## src/rtl/dmem_boot_arbiter.sv

```systemverilog
// Data-memory port arbiter between the RISC-V core and a boot/debug host.
// The host loads the image while the core is held in reset, then gets bounded-latency slots in RUN.
module dmem_boot_arbiter #(
    parameter int DATA_W   = 32,
    parameter int ADDR_W   = 32,
    parameter int MAX_WAIT = 4,
    parameter int CNT_W    = 16
) (
    input  logic              clk,
    input  logic              reset,
    input  logic              cpu_mem_en,
    input  logic              cpu_we,
    input  logic [ADDR_W-1:0] cpu_addr,
    input  logic [DATA_W-1:0] cpu_wdata,
    output logic [DATA_W-1:0] cpu_rdata,
    output logic              cpu_hold,
    output logic              cpu_rst_n,
    input  logic              host_req,
    input  logic              host_we,
    input  logic [ADDR_W-1:0] host_addr,
    input  logic [DATA_W-1:0] host_wdata,
    output logic              host_gnt,
    output logic [DATA_W-1:0] host_rdata,
    output logic              host_rvalid,
    input  logic              boot_done,
    input  logic              reload,
    output logic              mem_we,
    output logic [ADDR_W-1:0] mem_addr,
    output logic [DATA_W-1:0] mem_wdata,
    input  logic [DATA_W-1:0] mem_rdata,
    output logic [1:0]        state_o,
    output logic [CNT_W-1:0]  load_count
);
    localparam int WAIT_W = $clog2(MAX_WAIT + 1);
    localparam logic [WAIT_W-1:0] WAIT_LIMIT = WAIT_W'(MAX_WAIT);

    typedef enum logic [1:0] {
        LOAD    = 2'd0,
        RELEASE = 2'd1,
        RUN     = 2'd2
    } state_t;

    state_t            state, state_next;
    logic [WAIT_W-1:0] wait_cnt, wait_next;
    logic [CNT_W-1:0]  count_next;
    logic              host_read;

    // Grants are masked while reset is low so an in-flight access is aborted.
    always_comb begin
        state_next = state;
        host_gnt   = 1'b0;
        case (state)
            LOAD: begin
                host_gnt = host_req;
                if (boot_done) state_next = RELEASE;
            end
            RELEASE: state_next = RUN;
            RUN: begin
                host_gnt = host_req && (!cpu_mem_en || (wait_cnt == WAIT_LIMIT));
                if (reload) state_next = LOAD;
            end
            default: state_next = LOAD;
        endcase
        if (!reset) host_gnt = 1'b0;
    end

    assign cpu_hold  = (state == RUN) && host_gnt && cpu_mem_en;
    assign cpu_rdata = mem_rdata;
    assign host_read = host_gnt && !host_we;
    assign state_o   = state;

    always_comb begin
        mem_we    = 1'b0;
        mem_addr  = host_addr;
        mem_wdata = host_wdata;
        if (host_gnt) begin
            mem_we = host_we;
        end else if (state == RUN) begin
            mem_we    = cpu_we && cpu_mem_en && !cpu_hold;
            mem_addr  = cpu_addr;
            mem_wdata = cpu_wdata;
        end
    end

    // Refusal counter only runs while a RUN request is waiting; leaving RUN clears it.
    always_comb begin
        wait_next = '0;
        if ((state == RUN) && (state_next == RUN) && host_req && !host_gnt) begin
            wait_next = (wait_cnt == WAIT_LIMIT) ? wait_cnt : wait_cnt + 1'b1;
        end
    end

    always_comb begin
        count_next = load_count;
        if ((state == RUN) && (state_next == LOAD)) begin
            count_next = '0;
        end else if ((state == LOAD) && host_gnt && host_we && (load_count != '1)) begin
            count_next = load_count + 1'b1;
        end
    end

    always_ff @(posedge clk or negedge reset) begin
        if (!reset) begin
            state       <= LOAD;
            wait_cnt    <= '0;
            load_count  <= '0;
            cpu_rst_n   <= 1'b0;
            host_rdata  <= '0;
            host_rvalid <= 1'b0;
        end else begin
            state       <= state_next;
            wait_cnt    <= wait_next;
            load_count  <= count_next;
            cpu_rst_n   <= (state_next == RUN);
            host_rvalid <= host_read;
            if (host_read) host_rdata <= mem_rdata;
        end
    end
endmodule

```

## config.mk

```make
export PLATFORM = asap7
export DESIGN_NAME = dmem_boot_arbiter
export DESIGN_NICKNAME = d
export VERILOG_FILES = /design/src/rtl/dmem_boot_arbiter.sv
export SDC_FILE = /design/constraint.sdc
export NUM_CORES = 1
export LEC_CHECK = 0
export BUFFER_PORTS_ARGS = -buffer_cell BUFx2_ASAP7_75t_R
export CAP_MARGIN = 20
export CORE_AREA = 2 2 14.6 14.8
export CORNER = TC
export DETAILED_ROUTE_END_ITERATION = 10
export DIE_AREA = 0 0 16.6 16.8
export GPL_ROUTABILITY_DRIVEN = 0
export GPL_TIMING_DRIVEN = 0
export MAX_ROUTING_LAYER = M5
export PLACE_DENSITY = 0.77
export SETUP_SLACK_MARGIN = 2.0
export SLEW_MARGIN = 20
export SYNTH_ARGS = -nofsm -noshare
export SYNTH_HDL_FRONTEND = slang
export SYNTH_SLANG_ARGS = --single-unit
```

## constraint.sdc

```tcl
# times in ps, capacitances in fF
create_clock -name clk -period 414 [get_ports clk]
set_clock_uncertainty 20 [all_clocks]
set_input_delay 62.1 -clock clk [delete_from_list [all_inputs] [get_ports clk]]
set_output_delay 62.1 -clock clk [all_outputs]
set_load 1 [all_outputs]
```

==> results.txt, run 1 <==
Rows - 46
Detailed Place HPWL - 1862 microns
Worst-Margin Slew - 180.8 ps
Crit path max-delay family - buffers and inverters
Num CTS Buffers - 5
vias in the first global route - 5452
final period utilization - 101.2%
synth top area cells - DFFASRHQNx1 38%, AO21x1 16%, OA21x2 13%, BUFx2 8.1%, AND2x2 5.6%
Critical Path RT - 332 ps
peak supply drop - 2159 uV
FMAX - 2387 MHz
synth unique cells - 31
area leader, netlist - DFFASRHQNx1
post-layout instance area - 88.49 sq um
final setup fails - 30
Pleak - 73.49 nW
status - finished, violations left
CTS Sinks - 54
post-synth top area share - 37.51%
fin. max-slew vios - 0
clock latency on the worst-skew pair - 59 ps
die width - 16.60 microns
Synth Register Bits - 54
first-pass GRT wire length - 3136 microns
Die Ht - 16.80 microns
NumNets Final - 1044
Sequential Area - 20.47 sq um
Die ar. - 278.9 sq um
R2R setup slack - 77 ps
crit-path most repeated cell - BUFx6f
DR WL M4 - 521 microns
RSZ-0062 raised after global routing - yes
violated checks - setup timing
Layout Utilization - 56.87%
Crit-path slowest cell - DFFASRHQNx1
P per Cell Area - 10660 nW/um^2
root buffer cell - BUFx4
port bufs - 318
Yosys warning count - 1
CTS tree - built
Synth Flop Type - DFFASRHQNx1
gr usage total - 11.76%
Initial Util - 35.07%
final worst slack - -4.960 ps
DRC Markers - 0
worst hold path type - input pin to flip-flop
Vias - 5782
Finished Layout Cells - 969
mapped cell area - 54.57 sq um
Mean Syn Cell Area - 0.1202 sq um
via/cell ratio - 5.967
gr ovfl total - 0
core area - 155.6 sq um
crit-path cells - INVx1 > OR3x1 > AOI21x1 > NOR2x1 > BUFx6f > BUFx6f > AO21x1 > BUFx3
Clk pin slew, worst setup/hold paths - 30 ps
layout cell share with drive strength beyond 1 - 63.74%
Post-synth ARST share - 100.0%
antenna viol nets, final - 0
Max-slew headroom - 43.48%
fill count - 865
data arrival time of the worst path - 337 ps
M3 wire length - 849 microns
Area after DPL - 82.76 sq um
Pre-antenna DRT Iters - 4
Routed WL per cell - 2.288 microns
area taken by multi-input logic gates - 26.36 sq um
DRT Wirelength - 2217 microns
Synth top cells by count - 102 x AO21x1, 72 x OA21x2, 61 x BUFx2
H-tree depth - 2
final hold vios - 0
WS Path Type - flip-flop to primary output
largest net degree at the start of global routing - 43
Clock Path Buffers - 2
MaxCap Viol Count - 0
ANT cells - 0
Power Total - 943.4 uW
dpl cells - 917
post-synthesis sequential area ratio - 37.51%
max incr delay on CP - 69 ps
Iter 0 DRT Violations - 101
most common cell in the synthesized netlist - AO21x1
Area Growth Syn to Fin - 62.14%
CP Launch Type - flip-flop
buffers and inverters on the worst path - 4
min cycle time layout - 419.0 ps
I/O pin count - 319
crit path capture type - primary output
CP max FO - 5
Cells after Synth - 454
wl on M2 - 695 microns
## layout by cell type, fill, tap and decap left out, types with 2 or more instances in the layout
| cell | n |
|---|---|
| AND2x2 | 34 |
| AND3x1 | 8 |
| AND4x1 | 2 |
| AND5x1 | 2 |
| AO21x1 | 102 |
| AO32x1 | 2 |
| AOI21x1 | 4 |
| BUFx12f | 2 |
| BUFx2 | 366 |
| BUFx3 | 48 |
| BUFx4 | 5 |
| BUFx4f | 2 |
| BUFx6f | 12 |
| DFFASRHQNx1 | 54 |
| INVx1 | 57 |
| NAND2x1 | 3 |
| NOR2x1 | 4 |
| OA211x2 | 3 |
| OA21x2 | 72 |
| OAI21x1 | 8 |
| OR2x2 | 2 |
| OR3x1 | 14 |
| OR4x1 | 2 |
| OR4x2 | 2 |
| TIEHIx1 | 54 |
| XNOR2x2 | 2 |
## per-stage QoR
step	hold slack [ps]	setup WS (ps)	setup TNS (ps)
2_1_floorplan	20.94	74.82	0
3_3_place_gp	43.27	-85.40	-4340
3_5_place_dp	44.06	-83.09	-4252
4_1_cts	0.08658	-5.846	-129.9
5_1_grt	0.05486	-20.59	-930.9
6_report	2.318	-4.960	-46.68
## worst reg2reg max path, stage delays in order, from the launching register on
cell and delay (ps):
DFFASRHQNx1 84, OR4x2 64, OR2x2 30, BUFx6f 21
OAI21x1 27, BUFx6f 31, OR3x1 19, AND3x1 24
## final timing paths
| path | start | endpoint | cells after the start |
|---|---|---|---|
| max in group asynchronous | reset | host_rdata[30] | 3 |
| setup / recovery | wait_cnt[1] | mem_addr[0] | 8 |
| hold reg to reg | load_count[15] | load_count[15] | 1 |
| min in group asynchronous | reset | host_rdata[0] | 3 |
| setup reg to reg | load_count[0] | load_count[11] | 7 |
| hold / removal | mem_rdata[15] | host_rdata[15] | 2 |
## routing by layer
metal | global-route usage, % | share of wire (%)
M2 | 15.86 | 31
M3 | 14.92 | 38
M4 | 10.68 | 24
M5 | 3.866 | 6.8
M6 | - | 0
M7 | - | 0
## cell type report
class                           instances  area share, %
Buffer                                 67          6.920
Clock buffer                            6         0.6591
Clock inverter                          2         0.1812
Inverter                               58          2.884
Multi-Input combinational cell        274          29.79
Sequential cell                        54          23.13
Tap cell                               92          3.032
Tie cell                               54          2.669
Timing Repair Buffer                  362          30.73
## state kept, by name, indices dropped and copies added (netlist names)
register,count
host_rdata,32
load_count,16
wait_cnt,3
cpu_rst_n,1
host_rvalid,1
state_o,1
## kinds of logic (layout without fill, tap and decap cells)
kind of cell	count (synthesis)	count (layout)	synth area share, %
compound gates	194	194	34.46
flops	54	54	37.51
xor+xnor	3	3	0.8816
buf+inv	125	495	14.21
simple gates	77	77	12.85
other cells	1	54	0.08015
## power by group
part	leakage (nW)	switching (mW)	total, mW	internal [mW]
clock	0.844	0.0495	0.0762	0.0267
combinational	64.0	0.275	0.646	0.371
sequential	8.61	0.0206	0.221	0.201
## what timing repair did
action | 4_1_cts | 5_1_grt
hold buffers | 24 | 6
endpoints found under the hold margin | 64 | 6
endpoints found under the setup margin | 67 | 65
pin swaps | 4 | 5
resized for setup | 29 | 40
setup buffers | 9 | 3
gates cloned | 1 | 1
Power figures use the tool's default switching activity.
==> inputs of run 2 (changes only) <==
--- a/config.mk
+++ b/config.mk
@@ -5,16 +5,16 @@
 export SDC_FILE = /design/constraint.sdc
 export NUM_CORES = 1
 export LEC_CHECK = 0
-export BUFFER_PORTS_ARGS = -buffer_cell BUFx2_ASAP7_75t_R
+export BUFFER_PORTS_ARGS = -buffer_cell BUFx4_ASAP7_75t_R
 export CAP_MARGIN = 20
-export CORE_AREA = 2 2 14.6 14.8
+export CORE_AREA = 2 2 13.4 13.6
 export CORNER = TC
 export DETAILED_ROUTE_END_ITERATION = 10
-export DIE_AREA = 0 0 16.6 16.8
+export DIE_AREA = 0 0 15.4 15.6
 export GPL_ROUTABILITY_DRIVEN = 0
 export GPL_TIMING_DRIVEN = 0
 export MAX_ROUTING_LAYER = M5
-export PLACE_DENSITY = 0.77
+export PLACE_DENSITY = 0.9
 export SETUP_SLACK_MARGIN = 2.0
 export SLEW_MARGIN = 20
 export SYNTH_ARGS = -nofsm -noshare
==> run 2 against run 1 <==
Net effect: the run ends with DRC, hold timing, setup timing unresolved; sequential power is essentially flat; first-iteration DRC count grew 28%; largest power group unchanged; critical path depth did not move; cell count down 3.0%; largest cell class unchanged; non-clock buffer count decreased by 21; sequential share of layout area fell by 2.1 points; worst hold slack lost 2.6 ps; clock-buffer cell count unchanged; clock power increased by 12%; combinational power is 19% higher.
==> results.txt, run 2 (synthesized netlist as in run 1, its figures left out) <==
status - finished, violations left
violated checks - DRC, hold timing, setup timing
FMAX - 2397 MHz (+0.42%)
MaxCap Viol Count - 0 (unchanged)
CP Launch Type - flip-flop
first-pass GRT wire length - 3373 microns (+7.6%)
WS Path Type - flip-flop to primary output
Routed WL per cell - 2.530 microns (+11%)
Sw Pwr - 366.9 uW (+6.3%)
via/cell ratio - 6.386 (+7.0%)
DRT Wirelength - 2378 microns (+7.3%)
Finished Layout Cells - 940 (-3.0%)
peak supply drop - 3401 uV (+58%)
CP max FO - 8 (+3)
buffers and inverters on the worst path - 4 (unchanged)
min cycle time layout - 417.2 ps (-1.747 ps)
Layout Utilization - 75.57% (+19 points)
die width - 15.40 microns (-7.2%)
I/O pin count - 319 (unchanged)
Reg2Reg Depth - 6 (-1)
Area after DPL - 91.80 sq um (+11%)
layout cell share with drive strength beyond 1 - 62.85% (-0.89 points)
gr usage total - 14.68% (+2.9 points)
crit-path cells - INVx1 > OR3x1 > AOI21x1 > NOR2x1 > BUFx6f > BUFx6f > AO21x1 > BUFx4f
Worst Hold Depth - 2 (unchanged)
vias in the first global route - 5789 (+6.2%)
HP Start - boot_done
P per Cell Area - 11070 nW/um^2 (+3.8%)
Worst R2R Start - load_count[0]
Max-slew headroom - 51.16% (+7.7 points)
Clk pin slew, worst setup/hold paths - 32 ps (+2 ps)
Initial Util - 42.44% (+7.4 points)
gr ovfl total - 0 (unchanged)
Pleak - 91.27 nW (+24%)
M3 wire length - 1010 microns (+19%)
max FFs per register - 32 (unchanged)
most common cell after layout, fill and taps aside - BUFx4
Clock Path Buffers - 2 (unchanged)
RSZ-0062 raised after global routing - yes
largest register by flop count - host_rdata
Power Internal - 708.3 uW (+18%)
data arrival time of the worst path - 335 ps (-2 ps)
Detailed Place HPWL - 2039 microns (+9.5%)
clock latency on the worst-skew pair - 61 ps (+2 ps)
fin. max-slew vios - 0 (unchanged)
H-tree depth - 2 (unchanged)
largest net degree at the start of global routing - 37 (-14%)
final worst slack - -3.213 ps (+1.747 ps)
largest registers - host_rdata: 32 flops, load_count: 16 flops, wait_cnt: 3 flops
worst hold path type - input pin to flip-flop
Min-Delay Endpoint - state_o[0]
antenna viol nets, final - 0 (unchanged)
NumNets Final - 1023 (-2.0%)
Critical Path RT - 332 ps (about the same)
Vias - 6003 (+3.8%)
sw frac - 34.12% (-2.5 points)
final period utilization - 100.8% (-0.42 points)
Placement Setup Slack - -37.68 ps (+45.41 ps)
power share of the combinational group - 71.4% (+2.9 points)
Rows - 42 (-8.7%)
Clock power frac - 7.9% (-0.2 points)
WHS - -0.2566 ps (-2.575 ps)
root buffer cell - BUFx4
reg2reg end - load_count[15]
crit-path most repeated cell - BUFx6f
Worst-Margin Slew - 156.3 ps (-24.55 ps)
DRC Markers - 2 (+2)
DR WL M4 - 576 microns (+11%)
most frequent cells in the layout - 259 x BUFx4, 102 x AO21x1, 72 x OA21x2
R2R setup slack - 73 ps (-4 ps)
Area Growth Syn to Fin - 78.07%
Crit-path slowest cell - DFFASRHQNx1
setup TNS - -12.30 ps (+34.38 ps)
port bufs - 318 (unchanged)
dpl cells - 909 (-0.87%)
Power Total - 1.075 mW (+14%)
core area - 128.6 sq um (-17%)
Num CTS Buffers - 5 (unchanged)
crit path capture type - primary output
CTS Sinks - 54 (unchanged)
CTS tree - built
post-layout instance area - 97.18 sq um (+9.8%)
Reg power frac - 20.6% (-2.9 points)
Iter 0 DRT Violations - 129 (+28%)
Die ar. - 240.2 sq um (-14%)
Crit path max-delay family - buffers and inverters
max incr delay on CP - 66 ps (-3 ps)
Pre-antenna DRT Iters - 7 (+3)
wl on M2 - 653 microns (-6.0%)
final setup fails - 10 (-67%)
Die Ht - 15.60 microns (-7.1%)
final hold vios - 1 (+1)
ANT cells - 0 (unchanged)
==> run 2: layout make-up <==
type / count / area (sq um)
sequential: 54 / 20.47
inverter: 58 / 2.552
clock inverter: 2 / 0.1895
tap: 84 / 2.449
timing repair buffer: 341 / 35.82
multi-input combinational: 274 / 26.30
clock buffer: 6 / 0.7144
tie: 54 / 2.362
buffer: 67 / 6.313
fill: 599 / 31.42
==> run 2: routing by layer <==
metal,vias to the layer above,part of all wire [%],GRT usage [%]
M1,2230,-,-
M2,3078,27,18.97
M3,578,42,20.55
M4,117,24,12.70
M5,0,5.8,3.865
M6,0,0,-
M7,-,0,-
==> run 2: worst max path at each step <==
| stage | startpoint | to | depth (start not counted) |
|---|---|---|---|
| 2_1_floorplan | state_o[0] | mem_addr[11] | 7 |
| 3_3_place_gp | reset | mem_addr[12] | 9 |
| 3_5_place_dp | reset | mem_addr[29] | 9 |
| 4_1_cts | wait_cnt[1] | mem_wdata[30] | 8 |
| 5_1_grt | wait_cnt[1] | mem_wdata[15] | 8 |
| 6_report | wait_cnt[1] | mem_wdata[15] | 8 |
==> run 2: power groups by stage <==
stage               sequential [mW]  clock [mW]  combinational, mW
CTS                           0.222      0.0861              0.732
global route                  0.224      0.0904              0.799
finish                        0.222      0.0851              0.768
floorplan                     0.226           0              0.364
detailed placement            0.230           0              0.682
global placement              0.228           0              0.676
==> run 2: what timing repair did <==
action	in CTS	in global routing
pin swaps	7	34
setup buffers	12	3
cloned	2	3
hold endpoints to repair	36	0
setup endpoints to repair	65	64
resized for setup	36	76
hold buffers	3	0
==> inputs of run 3 (changes only) <==
--- a/config.mk
+++ b/config.mk
@@ -5,16 +5,17 @@
 export SDC_FILE = /design/constraint.sdc
 export NUM_CORES = 1
 export LEC_CHECK = 0
+export ABC_AREA = 1
 export BUFFER_PORTS_ARGS = -buffer_cell BUFx4_ASAP7_75t_R
 export CAP_MARGIN = 20
-export CORE_AREA = 2 2 13.4 13.6
+export CORE_AREA = 2 2 13.8 14
 export CORNER = TC
 export DETAILED_ROUTE_END_ITERATION = 10
-export DIE_AREA = 0 0 15.4 15.6
+export DIE_AREA = 0 0 15.8 16
 export GPL_ROUTABILITY_DRIVEN = 0
 export GPL_TIMING_DRIVEN = 0
 export MAX_ROUTING_LAYER = M5
-export PLACE_DENSITY = 0.9
+export PLACE_DENSITY = 0.89
 export SETUP_SLACK_MARGIN = 2.0
 export SLEW_MARGIN = 20
 export SYNTH_ARGS = -nofsm -noshare
==> run 3 against run 2 <==
Net effect: the run ends with setup timing unresolved; via count is 2.5% higher; sequential power is 10% higher; synthesized cell count is 7.0% higher; largest power group unchanged.
==> results.txt, run 3 <==
gr usage total - 14.11% (-0.57 points)
violated checks - setup timing
largest register by flop count - host_rdata
Synth Register Bits - 54 (unchanged)
Worst Hold Depth - 2 (unchanged)
Mean Syn Cell Area - 0.1211 sq um (+0.73%)
CP Launch Type - flip-flop
Crit path max-delay family - flip-flops
Min-Delay Endpoint - host_rdata[23]
R2R setup slack - 82 ps (+8 ps)
buffers and inverters on the worst path - 3 (-1)
Vias - 6156 (+2.5%)
setup TNS - -0.5785 ps (+11.72 ps)
most common cell after layout, fill and taps aside - BUFx4
antenna viol nets, final - 0 (unchanged)
reg2reg end - load_count[6]
Crit-path slowest cell - DFFASRHQNx1
Detailed Place HPWL - 2101 microns (+3.0%)
synth unique cells - 25 (-19%)
Reg power frac - 22.8% (+2.2 points)
Sw Pwr - 392.7 uW (+7.0%)
worst hold path type - input pin to flip-flop
post-synthesis sequential area ratio - 34.79% (-2.7 points)
Iter 0 DRT Violations - 131 (+1.6%)
Routed WL per cell - 2.523 microns (-0.26%)
status - finished, violations left
area leader, netlist - DFFASRHQNx1
I/O pin count - 319 (unchanged)
max FFs per register - 32 (unchanged)
Worst R2R Start - load_count[0]
Pre-antenna DRT Iters - 4 (-3)
DRT Wirelength - 2435 microns (+2.4%)
gr ovfl total - 0 (unchanged)
most common cell in the synthesized netlist - AO21x1
Die Ht - 16 microns (+2.6%)
WHS - 3.632 ps (+3.889 ps)
core area - 136.0 sq um (+5.8%)
Num CTS Buffers - 5 (unchanged)
MaxCap Viol Count - 0 (unchanged)
min cycle time layout - 414.3 ps (-2.903 ps)
crit path capture type - primary output
root buffer cell - BUFx4
synth top area cells - DFFASRHQNx1 35%, AO21x1 15%, OA21x2 11%, NOR2x1 8.8%, BUFx2 6.3%
power share of the combinational group - 69.9% (-1.5 points)
final setup fails - 4 (-6)
sw frac - 36.54% (+2.4 points)
CTS tree - built
Post-synth ARST share - 100.0% (unchanged)
first-pass GRT wire length - 3396 microns (+0.68%)
Pleak - 88.97 nW (-2.5%)
DR WL M4 - 465 microns (-19%)
fin. max-slew vios - 0 (unchanged)
via/cell ratio - 6.379 (-0.11%)
Clock power frac - 7.4% (-0.5 points)
Synth top cells by count - 98 x AO21x1, 65 x OA21x2, 59 x NOR2x1
Placement Setup Slack - -19.90 ps (+17.77 ps)
largest registers - host_rdata: 32 flops, load_count: 16 flops, wait_cnt: 3 flops
Yosys warning count - 1 (unchanged)
Rows - 43 (+2.4%)
Max-slew headroom - 48.87% (-2.3 points)
vias in the first global route - 5638 (-2.6%)
final hold vios - 0 (-1)
peak supply drop - 4400 uV (+29%)
final worst slack - -0.3096 ps (+2.903 ps)
CTS Sinks - 54 (unchanged)
P per Cell Area - 10750 nW/um^2 (-2.8%)
WS Path Type - flip-flop to primary output
Reg2Reg Depth - 7 (+1)
post-layout instance area - 99.96 sq um (+2.9%)
Power Internal - 682.0 uW (-3.7%)
NumNets Final - 1046 (+2.2%)
M3 wire length - 1045 microns (+3.5%)
port bufs - 318 (unchanged)
crit-path cells - NAND3x1 > AOI21x1 > BUFx6f > BUFx6f > OA21x2 > AO21x1 > BUFx4
Clock Path Buffers - 2 (unchanged)
largest net degree at the start of global routing - 57 (+54%)
Synth Flop Type - DFFASRHQNx1
crit-path most repeated cell - BUFx6f
RSZ-0062 raised after global routing - yes
max incr delay on CP - 81 ps (+15 ps)
Die ar. - 252.8 sq um (+5.2%)
DRC Markers - 0 (-2)
Initial Util - 43.25% (+0.82 points)
FMAX - 2414 MHz (+0.70%)
die width - 15.80 microns (+2.6%)
Critical Path RT - 332 ps (about the same)
H-tree depth - 2 (unchanged)
clock latency on the worst-skew pair - 61 ps (about the same)
Area Growth Syn to Fin - 69.87%
Area after DPL - 96.13 sq um (+4.7%)
Cells after Synth - 486 (+7.0%)
Worst-Margin Slew - 163.6 ps (+7.314 ps)
wl on M2 - 811 microns (+24%)
ANT cells - 0 (unchanged)
HP Start - mem_rdata[23]
mapped cell area - 58.85 sq um (+7.8%)
data arrival time of the worst path - 332 ps (-3 ps)
final period utilization - 100.1% (-0.70 points)
Clk pin slew, worst setup/hold paths - 34 ps (+2 ps)
layout cell share with drive strength beyond 1 - 57.45% (-5.4 points)
most frequent cells in the layout - 297 x BUFx4, 98 x AO21x1, 65 x OA21x2
CP max FO - 10 (+2)
post-synth top area share - 34.79% (-2.7 points)
==> run 3: cell types whose count changed in the layout (fill, tap and decap cells not counted), sizes merged, moves of 7 or more <==
cell	previous run	this run
NAND2	3	22
BUF	414	404
OR3	15	0
AND2	35	7
OAI22	0	10
OA21	72	65
XOR2	1	9
NOR2	4	63
==> run 3: worst reg2reg max path, delay by kind of cell (launching register included) <==
kind                   cells  stage delay [ps]
and+or+nand+nor            5              149
DFF                        1               85
buffers and inverters      1               37
AOI/OAI and AO/OA          1               22
==> run 3: stage by stage <==
stage | utilization [%] | instances | power (mW)
final | 73.48 | 965 | 1.075
after global routing | 73.48 | 965 | 1.116
after CTS | 72.36 | 960 | 1.055
after detailed placement | 70.66 | 943 | 0.9508
after global placement | 70.66 | 943 | 0.9406
after floorplan | - | 539 | 0.6157
==> run 3: per-layer routing <==
layer / GRT usage, % / share of wire [%] / vias up
M4: 7.915 / 19 / 107
M5: 3.231 / 4.6 / 0
M1: - / - / 2272
M3: 20.27 / 43 / 604
M2: 21.99 / 33 / 3173
M7: - / 0 / -
M6: - / 0 / 0
==> run 3: worst max path at each step <==
stage	from	endpoint	depth (start not counted)
2_1_floorplan	cpu_rst_n	mem_addr[0]	8
3_3_place_gp	reset	mem_addr[6]	8
3_5_place_dp	reset	mem_addr[6]	8
4_1_cts	cpu_rst_n	mem_addr[26]	9
5_1_grt	cpu_rst_n	mem_addr[9]	9
6_report	wait_cnt[0]	mem_wdata[29]	7
==> run 3: what timing repair did <==
action / in CTS / in global routing
hold endpoints to repair: 1 / 18
pin swaps: 2 / 15
hold buffers: 1 / 2
gates resized for setup: 20 / 47
setup buffers: 8 / 3
gates cloned: 1 / 2
setup endpoints to repair: 65 / 65
==> run 3: cell type report <==
type,count,area (sq um)
Multi-Input combinational cell,303,30.50
Fill cell,704,36.09
Sequential cell,54,20.47
Inverter,61,2.799
Timing Repair Buffer,334,34.42
Clock inverter,3,0.4957
Tie cell,54,2.362
Tap cell,86,2.508
Clock buffer,5,0.5103
Buffer,65,5.890
==> run 3: kinds of logic after synthesis <==
| kind of cell | synth area share, % |
|---|---|
| compound gates | 30.90 |
| buf+inv | 13.63 |
| simple gates | 17.89 |
| flops | 34.79 |
| xor+xnor | 2.725 |
| other cells | 0.07433 |
==> run 3: power groups by stage <==
stage	clock, mW	combinational, mW	sequential, mW
finish	0.0791	0.751	0.245
global route	0.0846	0.784	0.248
CTS	0.0809	0.727	0.247
detailed placement	0	0.699	0.251
global placement	0	0.691	0.250
floorplan	0	0.370	0.245
